$ cat src/rtl/alu_result_collector.sv
// Result collector: picks the single active ALU unit's result each cycle, tags it,
// and queues it in a show-ahead FIFO drained by a valid/ready handshake.
module alu_result_collector #(
    parameter int ARITH_WIDTH = 32,
    parameter int LOGIC_WIDTH = 16,
    parameter int CMP_WIDTH   = 16,
    parameter int SHIFT_WIDTH = 16,
    parameter int RES_WIDTH   = 32,
    parameter int FIFO_DEPTH  = 4
) (
    input  logic                          CLK,
    input  logic                          RST,
    input  logic [ARITH_WIDTH-1:0]        Arith_OUT,
    input  logic                          Carry_OUT,
    input  logic [LOGIC_WIDTH-1:0]        Logic_OUT,
    input  logic [CMP_WIDTH-1:0]          CMP_OUT,
    input  logic [SHIFT_WIDTH-1:0]        Shift_OUT,
    input  logic                          Arith_Flag,
    input  logic                          Logic_Flag,
    input  logic                          CMP_Flag,
    input  logic                          Shift_Flag,
    input  logic                          CLR_ERR,
    input  logic                          RES_READY,
    output logic                          RES_VALID,
    output logic [RES_WIDTH-1:0]          RES_DATA,
    output logic [1:0]                    RES_UNIT,
    output logic                          RES_CARRY,
    output logic [$clog2(FIFO_DEPTH):0]   FIFO_COUNT,
    output logic                          OVF_ERR,
    output logic                          MULTI_ERR
);

    localparam int PTR_W = $clog2(FIFO_DEPTH);
    localparam int CNT_W = PTR_W + 1;

    typedef struct packed {
        logic [RES_WIDTH-1:0] data;
        logic [1:0]           unit;
        logic                 carry;
    } entry_t;

    entry_t             mem [FIFO_DEPTH];
    entry_t             push_entry;
    logic [PTR_W-1:0]   wr_ptr, rd_ptr;
    logic [CNT_W-1:0]   count;
    logic               any_flag, multi_flag, push_req;
    logic               full, pop, push_ok, ovf_evt;

    assign any_flag   = Arith_Flag | Logic_Flag | CMP_Flag | Shift_Flag;
    assign multi_flag = (Arith_Flag & Logic_Flag) | (Arith_Flag & CMP_Flag) |
                        (Arith_Flag & Shift_Flag) | (Logic_Flag & CMP_Flag) |
                        (Logic_Flag & Shift_Flag) | (CMP_Flag & Shift_Flag);
    assign push_req   = any_flag & ~multi_flag;

    // Priority order only matters when multi_flag is set, and then nothing is pushed.
    always_comb begin
        push_entry = '0;
        if (Arith_Flag) begin
            push_entry.data  = RES_WIDTH'(Arith_OUT);
            push_entry.unit  = 2'd0;
            push_entry.carry = Carry_OUT;
        end else if (Logic_Flag) begin
            push_entry.data  = RES_WIDTH'(Logic_OUT);
            push_entry.unit  = 2'd1;
        end else if (CMP_Flag) begin
            push_entry.data  = RES_WIDTH'(CMP_OUT);
            push_entry.unit  = 2'd2;
        end else if (Shift_Flag) begin
            push_entry.data  = RES_WIDTH'(Shift_OUT);
            push_entry.unit  = 2'd3;
        end
    end

    // A pop on a full FIFO frees the slot the same-cycle push lands in.
    assign full    = (count == CNT_W'(FIFO_DEPTH));
    assign pop     = (count != '0) & RES_READY;
    assign push_ok = push_req & (~full | pop);
    assign ovf_evt = push_req & full & ~pop;

    always_ff @(posedge CLK) begin
        if (RST) begin
            wr_ptr    <= '0;
            rd_ptr    <= '0;
            count     <= '0;
            OVF_ERR   <= 1'b0;
            MULTI_ERR <= 1'b0;
            for (int i = 0; i < FIFO_DEPTH; i++) mem[i] <= '0;
        end else begin
            if (push_ok) begin
                mem[wr_ptr] <= push_entry;
                wr_ptr      <= wr_ptr + 1'b1;
            end
            if (pop) rd_ptr <= rd_ptr + 1'b1;
            count     <= count + CNT_W'(push_ok) - CNT_W'(pop);
            OVF_ERR   <= ovf_evt | (OVF_ERR & ~CLR_ERR);
            MULTI_ERR <= multi_flag | (MULTI_ERR & ~CLR_ERR);
        end
    end

    assign RES_VALID  = (count != '0);
    assign FIFO_COUNT = count;
    assign RES_DATA   = mem[rd_ptr].data;
    assign RES_UNIT   = mem[rd_ptr].unit;
    assign RES_CARRY  = mem[rd_ptr].carry;

endmodule

$ cat config.mk
export PLATFORM = ihp-sg13g2
export DESIGN_NAME = alu_result_collector
export DESIGN_NICKNAME = d
export VERILOG_FILES = /design/src/rtl/alu_result_collector.sv
export SDC_FILE = /design/constraint.sdc
export NUM_CORES = 1
export LEC_CHECK = 0
export ABC_AREA = 1
export BUFFER_PORTS_ARGS = -buffer_cell sg13g2_buf_2
export CAP_MARGIN = 15
export CORE_AREA = 35 35 217 238
export DETAILED_ROUTE_END_ITERATION = 12
export DIE_AREA = 0 0 252 273
export SYNTH_ARGS = -nofsm -noshare
export SYNTH_HDL_FRONTEND = slang
export SYNTH_SLANG_ARGS = --single-unit
$ cat constraint.sdc
create_clock -name CLK -period 3.3 [get_ports CLK]
set_input_delay 0.165 -clock CLK [delete_from_list [all_inputs] [get_ports CLK]]
set_output_delay 0.165 -clock CLK [all_outputs]
set_load 0.01 [all_outputs]
# Yosys cells after proc, flatten, opt, wreduce, memory -nomap -nowiden
# Memories as Yosys holds them, arrays and structs flattened. A register that Yosys moved wholly into a read port is not among the register bits.
# Cells that the tools add are included.
# classes
add_sub_neg	4
n_eq_ne	1
mux	15
bitwise_logic	28
n_reduce_logical	2
# op_table
operator	n
18-bit two-way mux	3
35-bit two-way mux	1
35-bit OR reduction	1
34-bit two-way mux	1
1-bit AND	13
1-bit OR	11
1-bit two-way mux	7
2-bit two-way mux	3
2-bit by 1-bit adder with 2-bit output (second input constant)	2
1-bit NOT	4
3-bit by 1-bit adder with 3-bit output	1
3-bit == test (second input constant)	1
3-bit nonzero test	1
3-bit by 1-bit subtractor with 3-bit output	1
# totals
ff_bits	9
mem_bits_rw	140
inputBits	89
output_inout_bits	41
n_memories	1
# mem_list
name	words	word_bits	read_ports	rd_clocked_by_memory_dff	write_ports	line	text
mem	4	35	1	1	4	42	entry_t mem [FIFO_DEPTH];

# Logic depth before layout (Yosys ltp)
# logic_depth
depth_word	14
depth_mapped	17

# Worst setup path before layout
# Ideal clock, no wire load.
# synth_path
path_type	in2reg
from	in Arith_Flag
to	mem mem[0][0] in the netlist's numbering
setup_ns	0.121
t_arrival_ns	1.197
required_time_ns	3.179
slack_ns	1.982
path_stages	17
n_path_buf	5
path_cell_list	buf_8 -> nor2_2 -> nand2_2 -> nand2_2 -> nand2_2 -> nor2_2 -> inv_2 -> nor2_2 -> buf_8 -> inv_4 -> nor3_2 -> buf_8 -> nor2_2 -> buf_8 -> inv_8 -> buf_16 -> o21ai_1
# synth_lines
element	line	text
start: declaration	18	input logic Arith_Flag,
end: declaration	42	

==> flow_metrics.py <==
metrics = {
    "die": {
        "coreArea_um2": 35800,
        "die_h_um": 273,
        "num_io_pins": 130,
        "start_util": 0.400,
        "dieArea_um2": 68800,
        "n_tap_cell": 0,
        "die_w_um": 252,
        "rows": 52,
    },
    "timing": {
        "worst_slew_pin_slew_ns": 0.339,
        "min_period_ns": 1.91,
        "slew_viol_final": 0,
        "rsz0062_at_grt": "no",
        "finalSetupTns_ns": 0,
        "timing.fmax_mhz": 524,
        "hold_violations": 0,
        "drv_fanout": 1,
        "fin_skew_ns": 0.00784,
        "period_share": 0.579,
        "slew_headroom": 0.865,
        "setup_viol": 0,
    },
    "route": {
        "drtIter0Drc": 235,
        "routed_via_density": 5.40,
        "ant_nets": 0,
        "routed_wl_mm": 31.7,
        "drtPass1Iterations": 5,
        "vias": 6681,
        "wire_per_inst_um": 25.6,
        "post-route-drc-count": 0,
    },
    "placement": {
        "dp_cells": 1178,
        "portBuffers": 129,
        "dpl.hpwl_mm": 25.6,
        "gp_congestion": 0.579,
    },
    "layout": {
        "antenna_cells": 0,
        "layout_common_cells": "nand2_1 (178), dfrbpq_1 (151), tiehi (151)",
        "drive_gt1_frac": 0.194,
        "final_common_cell": "nand2_1",
        "fin_cells": 1237,
        "syn2layout_area_growth_pct": 24.1,
        "nets": 1319,
    },
    "global_route": {
        "grt_pass1_wl_mm": 47.7,
        "grt_pass1_vias": 6948,
        "grt_usage": 0.0608,
        "grt-ovfl-total": 0,
        "grt_max_degree": 17,
        "antenna_found_initial": 0,
    },
    "synth": {
        "syn_inst": 882,
        "ys_seq_elements": 151,
        "synth-compound-area-share": 0.189,
        "yosysTopAreaCell": "dfrbpq_1",
        "ys_seq_area_frac": 0.517,
        "synth-warning-count": 1,
        "yosys.cell_types.count": 29,
        "synth_area_per_cell_um2": 16.2,
        "synth.area.top_cells": "dfrbpq_1 (52%), nand2_1 (9.0%), o21ai_1 (7.9%)",
        "yosys.area_share.simple": 0.171,
        "syn-cell-area_um2": 14300,
        "synth_comb_area_leader": "compound AO/OA/AOI/OAI gates",
        "synth_xor_xnor_area_share": 0.00203,
        "synth_top_cell_area_share": 0.517,
        "muxShareOfSynthArea": 0.0216,
    },
    "pwr": {
        "p_comb_frac": 0.107,
        "p_leak_nw": 1220,
        "pwr-share-clk": 0.397,
        "pwr_density_cell_nw_per_um2": 296,
        "finalPower_w": 0.00525,
        "p_int_w": 0.00421,
        "pwr-share-seq": 0.495,
        "irDropWorstVdd_mv": 4.40,
        "p_switching_w": 0.00104,
        "p_sw_frac": 0.198,
    },
    "clock_network": {
        "insertion_delay_ns": 0.38,
        "cts_made_buffers": 49,
        "path_clk_slew_ns": 0.03,
        "clock_path_buffers": 3,
        "cts.repair.resized": 0,
        "cts-root-buf": "buf_8",
        "tritoncts": "done",
        "htreeDepth": 5,
        "cts.sinks": 151,
    },
    "setup_path": {
        "end_kind": "flop",
        "reg2reg_depth": 14,
        "cp_max_fo": 8,
        "crit_arrival_ns": 2.16,
        "start_kind": "flop",
        "critPathRequiredTime_ns": 3.55,
        "crit_type": "reg -> reg",
    },
    "job": {
        "cap_violations": 0,
    },
    "min_path": {
        "holdPathStages": 4,
        "hp-class": "in -> reg",
    },
    "status": {
        "status": "finished with violations",
        "violations": "fanout limit",
    },
}
## metal layers
metal | up-vias | GRT usage | wire (um)
Metal5 | - | 0 | 0
Metal4 | 0 | 0 | 532
Metal3 | 89 | 0.110 | 15900
Metal2 | 2964 | 0.136 | 15300
Metal1 | 3628 | - | -
## power groups by stage
stage	clock network, W	registers, W	logic, W
3_3_place_gp	0	0.00262	0.000565
2_1_floorplan	0	0.00261	0.000377
3_5_place_dp	0	0.00262	0.000569
6_report	0.00209	0.00260	0.000564
5_1_grt	0.00219	0.00260	0.000636
4_1_cts	0.00210	0.00260	0.000573
## synth_stat cells
cell type	n
nor2b_1	12
and3_1	1
buf_8	14
mux2_1	17
nor2_1	24
nand4_1	1
inv_1	65
inv_8	3
nor2b_2	10
xnor2_1	2
a22oi_1	35
dfrbpq_1	151
tiehi	1
nor2_2	7
buf_2	5
inv_4	4
a221oi_1	16
nand2_1	178
buf_16	6
buf_4	5
inv_2	1
nand2_2	34
a21oi_1	107
nand2b_1	17
nor3_1	5
nor3_2	3
nand3_1	3
o21ai_1	124
buf_1	31
## per-stage QoR
step | hold slack, ns | cell area, um^2 | utilization | worst slack (ns)
after floorplan | 0.268 | 15400 | - | 1.98
after global placement | 0.277 | 16200 | 0.453 | 1.36
after detailed placement | 0.281 | 16200 | 0.453 | 1.26
after CTS | 0.0318 | 17800 | 0.496 | 1.37
after global routing | 0.0237 | 17800 | 0.496 | 1.20
final | 0.0613 | 17800 | 0.496 | 1.39
## registers in the layout, indices dropped and copies added, names as in the netlist, named ones only
| register | cells |
|---|---|
| rd_ptr | 2 |
| OVF_ERR | 1 |
| wr_ptr | 2 |
| mem | 140 |
| MULTI_ERR | 1 |
| FIFO_COUNT | 3 |
## repair_timing
item / in CTS / in global routing
setup buffers: 0 / 0
hold endpoints to repair: 2 / 0
hold buffers: 1 / 0
setup endpoints to repair: 0 / 0
## critical path, cell delays in order (launching register included)
cell	delay (ns)
dfrbpq_1	0.23
nor2b_1	0.06
nand2_1	0.05
inv_1	0.06
nor2_2	0.08
inv_2	0.04
nor2_2	0.13
inv_4	0.07
nor3_2	0.21
buf_1	0.22
nor2_2	0.16
buf_1	0.16
buf_1	0.20
nand2_1	0.07
o21ai_1	0.05
## logic make-up after synthesis
family,count (synthesis)
AOI/OAI and AO/OA,282
xor gates and xnor gates,2
buffers and inverters,134
DFF,151
muxes,17
other,1
and+or+nand+nor,295
## cell type report
| class | instances | area (um^2) |
|---|---|---|
| tie cells | 151 | 1100 |
| clock inverters | 9 | 49.0 |
| repair buffers | 208 | 1750 |
| inverters | 73 | 459 |
| multi-input cells | 596 | 5490 |
| flip-flops and latches | 151 | 7400 |
| fillers | 2101 | 18000 |
| clock buffers | 49 | 1500 |
## worst paths after layout
check                     to          start  slack, ns
setup reg to reg   mem[1][6]  FIFO_COUNT[1]       1.39
hold reg to reg   mem[0][16]     mem[0][16]       0.29
hold / removal    mem[0][30]  Arith_OUT[27]       0.06
setup / recovery   mem[1][6]  FIFO_COUNT[1]       1.39
Power figures use the tool's default switching activity.
